**src/rtl/pulpemu_rst_pkg.sv**
```systemverilog
// Shared types for the emulation reset sequencer.
package pulpemu_rst_pkg;

  typedef enum logic [1:0] {
    S_HOLD    = 2'd0,
    S_STRETCH = 2'd1,
    S_RUN     = 2'd2
  } state_e;

  typedef enum logic [1:0] {
    CAUSE_POR  = 2'd0,
    CAUSE_BTN  = 2'd1,
    CAUSE_JTAG = 2'd2,
    CAUSE_BOTH = 2'd3
  } cause_e;

  // Encode the active sources into a cause code: bit1 = JTAG, bit0 = button.
  function automatic cause_e cause_from_src(input logic trst_sync, input logic btn_deb);
    return cause_e'({~trst_sync, btn_deb});
  endfunction

endpackage

```
**src/rtl/pulpemu_debounce.sv**
```systemverilog
// Button synchroniser plus stable-count debouncer.
module pulpemu_debounce #(
  parameter int unsigned STAGES = 2,
  parameter int unsigned CYCLES = 50000
) (
  input  logic clk_i,
  input  logic rst_i,
  input  logic d_i,
  output logic q_o
);

  localparam int unsigned CNT_W = $clog2(CYCLES + 1);

  logic [STAGES-1:0] sync_q;
  logic              synced;
  logic [CNT_W-1:0]  cnt_q, cnt_d;
  logic              deb_q, deb_d;

  assign synced = sync_q[STAGES-1];
  assign q_o    = deb_q;

  // Synchroniser chain on the raw pin.
  always_ff @(posedge clk_i) begin
    if (rst_i) sync_q <= '0;
    else       sync_q <= {sync_q[STAGES-2:0], d_i};
  end

  // Count consecutive cycles the synced input disagrees with the output.
  always_comb begin
    cnt_d = '0;
    deb_d = deb_q;
    if (synced != deb_q) begin
      if (cnt_q == CNT_W'(CYCLES - 1)) deb_d = synced;
      else                             cnt_d = cnt_q + CNT_W'(1);
    end
  end

  // Debounce state registers.
  always_ff @(posedge clk_i) begin
    if (rst_i) begin
      cnt_q <= '0;
      deb_q <= 1'b0;
    end else begin
      cnt_q <= cnt_d;
      deb_q <= deb_d;
    end
  end

endmodule

```
**src/rtl/pulpemu_reset_ctrl.sv**
```systemverilog
// Reset sequencer: merges button and TRST into a stretched, glitch-free reset_n.
module pulpemu_reset_ctrl
  import pulpemu_rst_pkg::*;
#(
  parameter int unsigned SYNC_STAGES     = 2,
  parameter int unsigned DEBOUNCE_CYCLES = 50000,
  parameter int unsigned HOLD_CYCLES     = 1024
) (
  input  logic       clk_i,
  input  logic       rst_i,
  input  logic       btn_reset_i,
  input  logic       jtag_trst_ni,
  output logic       reset_n_o,
  output logic [1:0] cause_o
);

  localparam int unsigned HOLD_W = (HOLD_CYCLES > 1) ? $clog2(HOLD_CYCLES) : 1;

  logic [SYNC_STAGES-1:0] trst_sync_q;
  logic                   trst_sync;
  logic                   btn_deb;
  logic                   src_active;

  state_e                 state_q, state_d;
  logic [HOLD_W-1:0]      hold_cnt_q, hold_cnt_d;
  cause_e                 cause_q, cause_d;
  logic                   reset_n_q, reset_n_d;

  assign trst_sync  = trst_sync_q[SYNC_STAGES-1];
  assign src_active = btn_deb | ~trst_sync;
  assign reset_n_o  = reset_n_q;
  assign cause_o    = cause_q;

  // TRST is synchronised only; resets to the asserted level.
  always_ff @(posedge clk_i) begin
    if (rst_i) trst_sync_q <= '0;
    else       trst_sync_q <= {trst_sync_q[SYNC_STAGES-2:0], jtag_trst_ni};
  end

  pulpemu_debounce #(
    .STAGES (SYNC_STAGES),
    .CYCLES (DEBOUNCE_CYCLES)
  ) u_btn_debounce (
    .clk_i (clk_i),
    .rst_i (rst_i),
    .d_i   (btn_reset_i),
    .q_o   (btn_deb)
  );

  // Next-state: hold while any source is active, then stretch the release.
  always_comb begin
    state_d    = state_q;
    hold_cnt_d = hold_cnt_q;
    cause_d    = cause_q;
    unique case (state_q)
      S_HOLD: begin
        if (!src_active) begin
          state_d    = S_STRETCH;
          hold_cnt_d = '0;
        end
      end
      S_STRETCH: begin
        if (src_active) begin
          state_d = S_HOLD;
        end else if (hold_cnt_q == HOLD_W'(HOLD_CYCLES - 1)) begin
          state_d = S_RUN;
        end else begin
          hold_cnt_d = hold_cnt_q + HOLD_W'(1);
        end
      end
      S_RUN: begin
        if (src_active) begin
          state_d = S_HOLD;
          cause_d = cause_from_src(trst_sync, btn_deb);
        end
      end
      default: state_d = S_HOLD;
    endcase
    reset_n_d = (state_d == S_RUN);
  end

  // Sequencer registers; reset_n is a flop so it can never glitch.
  always_ff @(posedge clk_i) begin
    if (rst_i) begin
      state_q    <= S_HOLD;
      hold_cnt_q <= '0;
      cause_q    <= CAUSE_POR;
      reset_n_q  <= 1'b0;
    end else begin
      state_q    <= state_d;
      hold_cnt_q <= hold_cnt_d;
      cause_q    <= cause_d;
      reset_n_q  <= reset_n_d;
    end
  end

endmodule

```
**config.mk**
```make
export PLATFORM = ihp-sg13g2
export DESIGN_NAME = pulpemu_reset_ctrl
export DESIGN_NICKNAME = d
export VERILOG_FILES = /design/src/rtl/pulpemu_rst_pkg.sv /design/src/rtl/pulpemu_debounce.sv /design/src/rtl/pulpemu_reset_ctrl.sv
export SDC_FILE = /design/constraint.sdc
export NUM_CORES = 1
export LEC_CHECK = 0
export BUFFER_PORTS_ARGS = -buffer_cell sg13g2_buf_4
export CAP_MARGIN = 20
export CORE_ASPECT_RATIO = 1.25
export CORE_MARGIN = 24
export CORE_UTILIZATION = 52
export DETAILED_ROUTE_END_ITERATION = 16
export PLACE_DENSITY = 0.78
export SYNTH_ARGS = -nofsm -noshare
export SYNTH_HDL_FRONTEND = slang
export SYNTH_SLANG_ARGS = --single-unit
```
**constraint.sdc**
```tcl
create_clock -name clk_i -period 1.62 [get_ports clk_i]
set_input_delay 0.162 -clock clk_i [delete_from_list [all_inputs] [get_ports clk_i]]
set_output_delay 0.162 -clock clk_i [all_outputs]
set_load 0.02 [all_outputs]
```
After elaboration in Yosys (flattened, before gate mapping):

Cells that the tools add are included.

* bits in registers: 36
* bits in latches: 0
* RAM bits: 0
* bits in read-only memories: 0
* bits of input ports: 4
* output and inout port bits: 3
* logic and storage cells: 37
* memories kept: 0

* $add $sub $neg: 2
* multiply operators: 0
* divide/modulo/power cells: 0
* order comparisons: 0
* eq/ne operators: 9
* shift operators: 0
* muxes and demuxes: 9
* bitwise operators: 3
* reduce and logical (&&, ||, !) cells: 6

Operator list (number)
* two-way mux 10 bit: 3
* case mux 10 bit (2 select lines): 1
* adder 16 x 1 -> 16 bit (second input constant): 1
* == test 16 bit (second input constant): 1
* adder 10 x 1 -> 10 bit (second input constant): 1
* == test 10 bit (second input constant): 1
* two-way mux 2 bit: 4
* inequality test 2 bit (second input constant): 3
* case mux 2 bit (3 select lines): 1
* == test 2 bit (second input constant): 2
* AND reduction 2 bit: 2
* AND reduction 4 bit: 1
* OR reduction 3 bit: 1
* == test 2 x 1 -> 1 bit (second input constant): 1
* zero test 2 bit: 1
* inverter 1 bit: 2
* nonzero test 2 bit: 1
* inequality test 1 bit: 1
* OR 1 bit: 1

Logic depth before layout (Yosys ltp):

Gate-level depths: netlist (run 1).

* depth after elaboration: 5
* mapped depth: 6
* mapped depth without buffers: 4

Cells and area by module:

Synthesis (run 1) repeated with hierarchy kept, for this count alone.

* cells, all modules: 208
* area, all modules: 3398.3 um^2

Modules (own cells, without submodules)
* pulpemu_debounce: instances 1, cells each 98, area each 1721.9 um^2, sequential area each 930.8 um^2
* pulpemu_reset_ctrl: instances 1, cells each 110, area each 1676.4 um^2, sequential area each 783.8 um^2

Least setup slack after synthesis (run 1):

OpenSTA, ideal clock, no wires.

* path type: register to register
* start point: register hold_cnt_q[0]
* end point: register hold_cnt_q[6]
* library setup time: 0.122 ns
* arrival: 0.950 ns
* data required time: 1.498 ns
* setup slack: 0.548 ns
* stages on the path, launching flop included: 5
* path buffers: 0
* clock period less this slack: 1.072 ns
* path through: dfrbpq_1 nand4_1 or4_1 nor3_1 mux2_1

* longest elaborated chain between the ends: 4
* elaborated cells on any way between the ends: 7
* those cells by class: add/sub (1); eq/ne (2); mux (3); reduce/logical (1)

RTL lines
* start: declaration: RTL line pulpemu_reset_ctrl.sv:25 `logic [HOLD_W-1:0] hold_cnt_q, hold_cnt_d;`
* start signal: assignment: RTL line pulpemu_reset_ctrl.sv:91 `hold_cnt_q <= hold_cnt_d;`
* adder 10 x 1 -> 10 bit: RTL line pulpemu_reset_ctrl.sv:68 `hold_cnt_d = hold_cnt_q + HOLD_W'(1);`
* two-way mux 10 bit: RTL line pulpemu_reset_ctrl.sv:65 `end else if (hold_cnt_q == HOLD_W'(HOLD_CYCLES - 1)) begin`
* two-way mux 10 bit: RTL line pulpemu_reset_ctrl.sv:63 `if (src_active) begin`
* case mux 10 bit (2 select lines): RTL line pulpemu_reset_ctrl.sv:55 `unique case (state_q)`

Parallel ways exist; a longest one is shown, timed or not. The select of a mux whose other input is x is not followed.
A chain may end at the register's enable or synchronous reset.

Worst setup path after layout (run 1):

* start point: register hold_cnt_q[0]
* end point: register hold_cnt_q[7]

The elaborated chain is that of the path after synthesis.

==> flow_summary.yaml, run 1 <==
synth:
  syn_area_mm2: 0.00324
  yosysMostFrequentCell: "dfrbpq_1"
  synth.top_cells.by_count: "dfrbpq_1 (35), nor2_1 (28), nor3_1 (19)"
  yosys-top-cells-area: "dfrbpq_1 (53%), nor2_1 (6.3%), nor3_1 (5.3%)"
  synth-warning-count: 1
  synth_ff_type: "dfrbpq_1"
  synth_comb_area_leader: "simple AND/OR/NAND/NOR gates"
  ys_seq_area_share_pct: 52.9
  yosysTopAreaCellShare_pct: 52.9
  syn_area_per_cell_um2: 16.7
  synth_simple_gate_area_share_pct: 30.3
  ys_ff_latch: 35
  yosys-mux-area-fraction_pct: 1.68
  yosysTopAreaCell: "dfrbpq_1"
  synth_xor_area_share_pct: 7.17
  syn_inst: 194
  yosysUniqueCellTypes: 28
  synth_compound_area_share_pct: 3.92
clocking:
  path_clk_slew_ns: 0.04
  insertion_delay_ns: 0.22
  root_buffer: "buf_4"
  clock_path_buffers: 2
  post_cts_resized: 0
  post-cts-setup-buffers: 0
  clkSinkCount: 35
  htree_levels: 3
  numCtsBuffers: 9
  ctsHoldBuffers: 0
  cts_tree: "built"
routing:
  wl_metal4_um: 31
  wl_metal2_um: 2520
  drc: 0
  wl_per_cell_um: 18.2
  vias_per_cell: 5.51
  totalWireLength_um: 4450
  metal3_length_um: 1890
  vias: 1349
  drtPass1Iterations: 4
  drtAntennaViolNets: 0
  initialDrtViolationCount: 104
grt:
  track_usage_pct: 4.30
  grt_max_degree: 9
  antenna_found_initial: 0
  overflow: 0
  grt_pass1_wl_um: 7640
  grt_pass1_vias: 1371
floorplanning:
  die_h_um: 136
  start_util_pct: 55.2
  die_w_um: 119
  rows: 22
  die_area_mm2: 0.0162
  core_mm2: 0.00587
  ioPinCount: 7
  n_tap_cell: 0
setup_path:
  cp_max_fo: 7
  crit_required_ns: 1.73
  arrival_ns: 1.35
  cp-startpoint: "hold_cnt_q[0]$_SDFFE_PP0P_"
  cp-start-kind: "flop"
  critPathKind: "flop to flop"
  end_kind: "flop"
  r2r_start: "hold_cnt_q[0]$_SDFFE_PP0P_"
timing:
  drv_slew: 0
  fmax_mhz: 804
  min_period_ns: 1.24
  drv_fanout: 0
  setup_viol: 0
  finalClockSkew_ns: 0.00436
  rsz0062_at_grt: "no"
  worstMarginPinSlew_ns: 0.425
  worst_hold_slack_ns: 0.0859
  fin_crit_sh_pct: 76.8
  final_hold_viol_count: 0
  finalSetupTns_ns: 0
  slew_headroom_pct: 83.0
power_and_ir_drop:
  pwr-share-clk_pct: 25.6
  irDropWorstVdd_uv: 3080
  p_leak_nw: 147
  combPwrFrac_pct: 2.2
  power_w: 0.00163
  power_switching_w: 0.000231
  powerDensity_mw_per_mm2: 440
  power.internal_w: 0.00140
  p_seq_share_pct: 72.1
  swShare_pct: 14.2
worst_hold_path:
  hold_path.class: "primary input to flop"
  hp-start: "btn_reset_i"
placed_design:
  hpwlAfterDp_um: 3220
  gp_congestion: 0.459
  portBuffers: 6
finish:
  syn_to_final_growth_pct: 14.2
  finish.net_count: 246
  fin_util_pct: 63.1
  antenna_cells: 0
  drive_above_1_share_pct: 8.16
  fillCellCount: 307
run:
  maxCapViolations: 0
run_status:
  status: "finished clean"
==> through the flow <==
stage	instances	instance area, um^2	worst slack, ns
6_report	245	3700	0.376
2_1_floorplan	228	3490	0.548
3_5_place_dp	231	3540	0.390
4_1_cts	245	3700	0.373
5_1_grt	245	3700	0.264
3_3_place_gp	231	3540	0.434
==> placed cells by master (no fill, tap or decap), drive strengths merged <==
cell type and instances:
nor3 20, o21ai 7, nor4 6, nor2b 10, xor2 6, or4 3, and2 3, a21oi 7
or3 2, nor2 28, nand4 7, dfrbpq 35, buf 19, mux2 3, and4 1, inv 16
tiehi 35, nand2b 7, nand3 10, nand2 8, xnor2 10, or2 2
==> path summary, 6_finish.rpt <==
check | to | slack (ns) | cells past startpoint
worst max-delay path | hold_cnt_q[7]$_SDFFE_PP0P_ | 0.38 | 4
worst min-delay path | u_btn_debounce.sync_q[0]$_SDFF_PP0_ | 0.09 | 2
worst max register to register | hold_cnt_q[7]$_SDFFE_PP0P_ | 0.38 | 4
worst min register to register | u_btn_debounce.sync_q[1]$_SDFF_PP0_ | 0.26 | 1
==> metal layers <==
layer | share of wire (%) | track usage, %
Metal3 | 43 | 6.13
Metal4 | 0.70 | 0
Metal2 | 57 | 11.9
Metal5 | 0 | 0
==> state kept, by name, summed over array words and instances (netlist names) <==
name,cells
cause_o,2
state_q,2
u_btn_debounce.sync_q,2
trst_sync_q,2
u_btn_debounce.q_o,1
u_btn_debounce.cnt_q,16
hold_cnt_q,10
==> cell type report <==
class                      instances  area (um^2)  share of cell area, %
clock inverter                     5         27.2                  0.735
clock buffer                       9          131                   3.53
tie                               35          254                   6.86
inverter                          11         59.9                   1.62
multi-input combinational        140         1400                   37.7
sequential                        35         1710                   46.3
timing repair buffer              10          118                   3.19
==> critical path, cell delays in order, from the launching register on <==
cell and delay (ns):
dfrbpq_1 0.24, nand4_1 0.24, or4_1 0.32, nor4_2 0.14, mux2_1 0.20
==> cell families (layout without fill, tap and decap cells) <==
family / Yosys count / in the layout
AND/OR/NAND/NOR: 107 / 107
multiplexers: 3 / 3
XOR/XNOR: 16 / 16
flip-flops: 35 / 35
AO/OA/AOI/OAI: 14 / 14
other: 1 / 35
buffers and inverters: 18 / 35
==> power groups by stage <==
stage | combinational, W | clock [W] | sequential (W)
finish | 0.0000361 | 0.000418 | 0.00117
global route | 0.0000414 | 0.000463 | 0.00117
CTS | 0.0000352 | 0.000427 | 0.00117
detailed placement | 0.0000350 | 0 | 0.00119
global placement | 0.0000348 | 0 | 0.00119
floorplan | 0.0000267 | 0 | 0.00119
Note: power is estimated with default switching activity, not from simulation.
==> run 2: changes to the inputs <==
==> constraint.sdc (replaced) <==
create_clock -name clk_i -period 1.25 [get_ports clk_i]
set_input_delay 0.125 -clock clk_i [delete_from_list [all_inputs] [get_ports clk_i]]
set_output_delay 0.125 -clock clk_i [all_outputs]
set_load 0.02 [all_outputs]
==> flow_summary.yaml, run 2 (synthesis results as in run 1) <==
power_and_ir_drop:
  pwr-share-clk_pct: 25.7
  combPwrFrac_pct: 2.2
  powerDensity_mw_per_mm2: 563
  swShare_pct: 14.2
  p_leak_nw: 143
  irDropWorstVdd_uv: 4730
  power_switching_w: 0.000301
  p_seq_share_pct: 72.1
  power.internal_w: 0.00181
setup_path:
  r2r_start: "hold_cnt_q[0]$_SDFFE_PP0P_"
  cp-start-kind: "flop"
  end_kind: "flop"
  cp-startpoint: "hold_cnt_q[0]$_SDFFE_PP0P_"
  crit_required_ns: 1.36
  cp_max_fo: 7
  critPathKind: "flop to flop"
  arrival_ns: 1.23
finish:
  syn_to_final_growth_pct: 15.7
  antenna_cells: 0
  layoutNonFillerInstCount: 252
  fillCellCount: 317
  drive_above_1_share_pct: 7.54
  multi_input_area_mm2: 0.00140
  finish.net_count: 253
  largest_register_ffs: 16
  mostFrequentLayoutCells: "dfrbpq_1 (35), tiehi (35), nor2_1 (28)"
  register_area_mm2: 0.00171
  final_area_mm2: 0.00375
  reg_top3: "u_btn_debounce.cnt_q x16, hold_cnt_q x10"
  top_register: "u_btn_debounce.cnt_q"
clocking:
  cts_tree: "built"
  ctsHoldBuffers: 0
  clkSinkCount: 35
  post-cts-setup-buffers: 0
  htree_levels: 3
  root_buffer: "buf_4"
  path_clk_slew_ns: 0.04
  insertion_delay_ns: 0.22
  numCtsBuffers: 9
  clock_path_buffers: 2
  post_cts_resized: 0
routing:
  drc: 0
  initialDrtViolationCount: 73
  drtPass1Iterations: 4
  wl_per_cell_um: 17.1
  drtAntennaViolNets: 0
  totalWireLength_um: 4300
  vias_per_cell: 5.31
  vias: 1337
timing:
  rsz0062_at_grt: "no"
  slew_headroom_pct: 89.9
  drv_fanout: 0
  fin_crit_sh_pct: 89.6
  drv_slew: 0
  finalClockSkew_ns: 0.00443
  final_hold_viol_count: 0
  finalSetupTns_ns: 0
  worstMarginPinSlew_ns: 0.253
  setup_viol: 0
  min_period_ns: 1.12
  fmax_mhz: 893
run_status:
  status: "finished clean"
floorplanning:
  ioPinCount: 7
  core_mm2: 0.00587
  start_util_pct: 55.2
  die_w_um: 119
  n_tap_cell: 0
  die_area_mm2: 0.0162
  rows: 22
  die_h_um: 136
placed_design:
  portBuffers: 6
  dp.cells: 238
  place_area_mm2: 0.00359
  gp_congestion: 0.460
  hpwlAfterDp_um: 3200
grt:
  grt_max_degree: 9
  antenna_found_initial: 0
  overflow: 0
  grt_pass1_vias: 1356
  grt_pass1_wl_um: 7330
  track_usage_pct: 4.19
run:
  maxCapViolations: 0
worst_hold_path:
  hold_path.class: "primary input to flop"
  hp-start: "btn_reset_i"
run 2: path summary, 6_finish.rpt:
path	slack (ns)	to	cells after the start
max	0.13	hold_cnt_q[8]$_SDFFE_PP0P_	4
min	0.06	u_btn_debounce.sync_q[0]$_SDFF_PP0_	2
max reg2reg	0.13	hold_cnt_q[8]$_SDFFE_PP0P_	4
min reg2reg	0.26	trst_sync_q[1]$_SDFF_PP0_	1
run 2: routing by layer:
layer | track usage (%) | wire length [um]
Metal5 | 0 | 0
Metal2 | 10.9 | 2410
Metal3 | 6.46 | 1820
Metal4 | 0 | 62
run 2: layout make-up:
| type | count | share of cell area, % |
|---|---|---|
| sequential | 35 | 45.7 |
| multi-input combinational | 140 | 37.3 |
| tie | 35 | 6.77 |
| inverter | 11 | 1.60 |
| clock inverter | 5 | 0.726 |
| clock buffer | 9 | 3.48 |
| timing repair buffer | 17 | 4.45 |
run 2: critical path: stages, from the launching register on:
cell and delay [ns]:
dfrbpq_1 0.25, nand4_1 0.16, or4_1 0.28, nor3_1 0.14, mux2_1 0.19
run 2: metrics by stage:
stage | power [W] | setup WS, ns | utilization (%) | hold slack [ns]
after floorplan | 0.00157 | 0.178 | - | 0.215
after global placement | 0.00159 | 0.196 | 61.2 | 0.250
after detailed placement | 0.00159 | 0.149 | 61.2 | 0.251
after global routing | 0.00219 | 0.0262 | 63.9 | 0.0323
after CTS | 0.00213 | 0.139 | 63.9 | 0.0487
final | 0.00211 | 0.130 | 63.9 | 0.0558
run 2: power groups by stage:
stage	combinational, W	sequential [W]	clock [W]
2_1_floorplan	0.0000346	0.00154	0
3_3_place_gp	0.0000446	0.00154	0
3_5_place_dp	0.0000452	0.00154	0
4_1_cts	0.0000452	0.00152	0.000568
5_1_grt	0.0000532	0.00152	0.000612
6_report	0.0000466	0.00152	0.000543
==> run 3: changes to the inputs <==
--- a/config.mk
+++ b/config.mk
@@ -7,11 +7,15 @@
 export LEC_CHECK = 0
 export BUFFER_PORTS_ARGS = -buffer_cell sg13g2_buf_4
 export CAP_MARGIN = 20
+export CELL_PAD_IN_SITES_DETAIL_PLACEMENT = 1
+export CELL_PAD_IN_SITES_GLOBAL_PLACEMENT = 2
 export CORE_ASPECT_RATIO = 1.25
 export CORE_MARGIN = 24
-export CORE_UTILIZATION = 52
+export CORE_UTILIZATION = 41
 export DETAILED_ROUTE_END_ITERATION = 16
-export PLACE_DENSITY = 0.78
+export PLACE_DENSITY = 0.87
+export REMOVE_ABC_BUFFERS = 1
+export SETUP_SLACK_MARGIN = 0.15
 export SYNTH_ARGS = -nofsm -noshare
 export SYNTH_HDL_FRONTEND = slang
 export SYNTH_SLANG_ARGS = --single-unit
==> flow_summary.yaml, run 3 (synthesis results as in run 1) <==
run_status:
  status: "finished clean"
grt:
  grtUsagemetal4_pct: 0
  grt_pass1_wl_um: 9230
  grt_max_degree: 9
  overflow: 0
  use_metal2_pct: 11.9
  metal3_usage_pct: 6.42
  track_usage_pct: 4.43
  antenna_found_initial: 0
  busiest_layer: "Metal2"
  grt_pass1_vias: 1576
routing:
  drc: 0
  drtPass1Iterations: 4
  vias: 1455
  vias_per_cell: 5.53
  wl_per_cell_um: 21.1
  drtAntennaViolNets: 0
  totalWireLength_um: 5550
  initialDrtViolationCount: 85
timing:
  setup_viol: 0
  worst_slack_ns: 0.224
  drv_slew: 0
  min_period_ns: 1.03
  rsz0062_at_grt: "no"
  slew_headroom_pct: 91.6
  finalClockSkew_ns: 0.00250
  drv_fanout: 0
  worstMarginPinSlew_ns: 0.211
  finalSetupTns_ns: 0
  fmax_mhz: 975
  final_hold_viol_count: 0
  fin_crit_sh_pct: 82.1
finish:
  largest_register_ffs: 16
  syn_to_final_growth_pct: 20.7
  finish.net_count: 264
  reg_top3: "u_btn_debounce.cnt_q x16, hold_cnt_q x10"
  mostFrequentLayoutCells: "tiehi (35), dfrbpq_1 (31), nor2_1 (28)"
  antenna_cells: 0
  fillCellCount: 536
  mostFrequentLayoutCell: "tiehi"
  top_register: "u_btn_debounce.cnt_q"
  drive_above_1_share_pct: 12.5
power_and_ir_drop:
  p_leak_nw: 206
  powerDensity_mw_per_mm2: 542
  irDropWorstVdd_uv: 4210
setup_path:
  crit_required_ns: 1.36
  critPathKind: "flop to flop"
  end_kind: "flop"
  cp_max_fo: 7
  arrival_ns: 1.13
  cp-start-kind: "flop"
  ff2ff_setup_slack_ns: 0.22
clocking:
  clkSinkCount: 35
  path_clk_slew_ns: 0.04
  root_buffer: "buf_4"
  ctsHoldBuffers: 0
  cts_tree: "built"
  numCtsBuffers: 9
  clock_path_buffers: 2
  insertion_delay_ns: 0.22
  htree_levels: 3
floorplanning:
  die_h_um: 147
  ioPinCount: 7
  rows: 25
  core_mm2: 0.00748
  n_tap_cell: 0
  die_area_mm2: 0.0188
  start_util_pct: 43.3
  die_w_um: 128
placed_design:
  gp_congestion: 0.472
  post-place-ws_ns: 0.137
  portBuffers: 6
  hpwlAfterDp_um: 3930
run:
  maxCapViolations: 0
worst_hold_path:
  hold_path.class: "primary input to flop"
run 3: cell count changes in the layout (fill, tap and decap cells not counted), moves of 2 or more:
cell and change:
buf_4 +3, buf_2 +2, buf_1 +6, nor4_1 -4, nor4_2 +4, dfrbpq_1 -4, dfrbpq_2 +4
run 3: worst max-delay path, cell delays in order (launching register included):
cell and delay [ns]:
dfrbpq_2 0.22, nand4_1 0.13, or4_1 0.25, nor3_1 0.13, mux2_1 0.19
run 3: metal layers:
| metal | wire, um | vias up |
|---|---|---|
| Metal5 | 0 | - |
| Metal4 | 71 | 0 |
| Metal3 | 2130 | 15 |
| Metal2 | 3350 | 654 |
| Metal1 | - | 786 |
run 3: metrics by stage:
stage / hold WS, ns / instance area [um^2] / instances / power [W] / utilization [%]
CTS: 0.0380 / 3780 / 253 / 0.00214 / 50.5
floorplan: 0.178 / 3430 / 221 / 0.00157 / -
finish: 0.0492 / 3910 / 263 / 0.00212 / 52.3
detailed placement: 0.259 / 3600 / 239 / 0.00159 / 48.1
global placement: 0.248 / 3600 / 239 / 0.00159 / 48.1
global route: 0.0304 / 3910 / 263 / 0.00220 / 52.3
run 3: what timing repair did:
action,CTS,global route
setup endpoints to repair,3,20
pin swaps,0,7
resized for setup,3,12
setup buffers,0,10
run 3: worst paths after layout:
| path | start | end | cells past startpoint |
|---|---|---|---|
| min | jtag_trst_ni | trst_sync_q[0]$_SDFF_PP0_ | 2 |
| max reg2reg | hold_cnt_q[0]$_SDFFE_PP0P_ | hold_cnt_q[6]$_SDFFE_PP0P_ | 4 |
| min reg2reg | u_btn_debounce.sync_q[0]$_SDFF_PP0_ | u_btn_debounce.sync_q[1]$_SDFF_PP0_ | 1 |
| max | hold_cnt_q[0]$_SDFFE_PP0P_ | hold_cnt_q[6]$_SDFFE_PP0P_ | 4 |
run 3: cell type report:
type	count	area [um^2]	area share, %
clock inverter	5	27.2	0.696
multi-input combinational	140	1450	37.0
inverter	11	59.9	1.53
clock buffer	9	131	3.34
sequential	35	1720	44.0
tie	35	254	6.49
timing repair buffer	28	272	6.96
run 3: power by group:
group | switching (W) | internal (W)
clock network | 0.000271 | 0.000275
logic | 0.0000329 | 0.0000179
registers | 0.00000287 | 0.00152
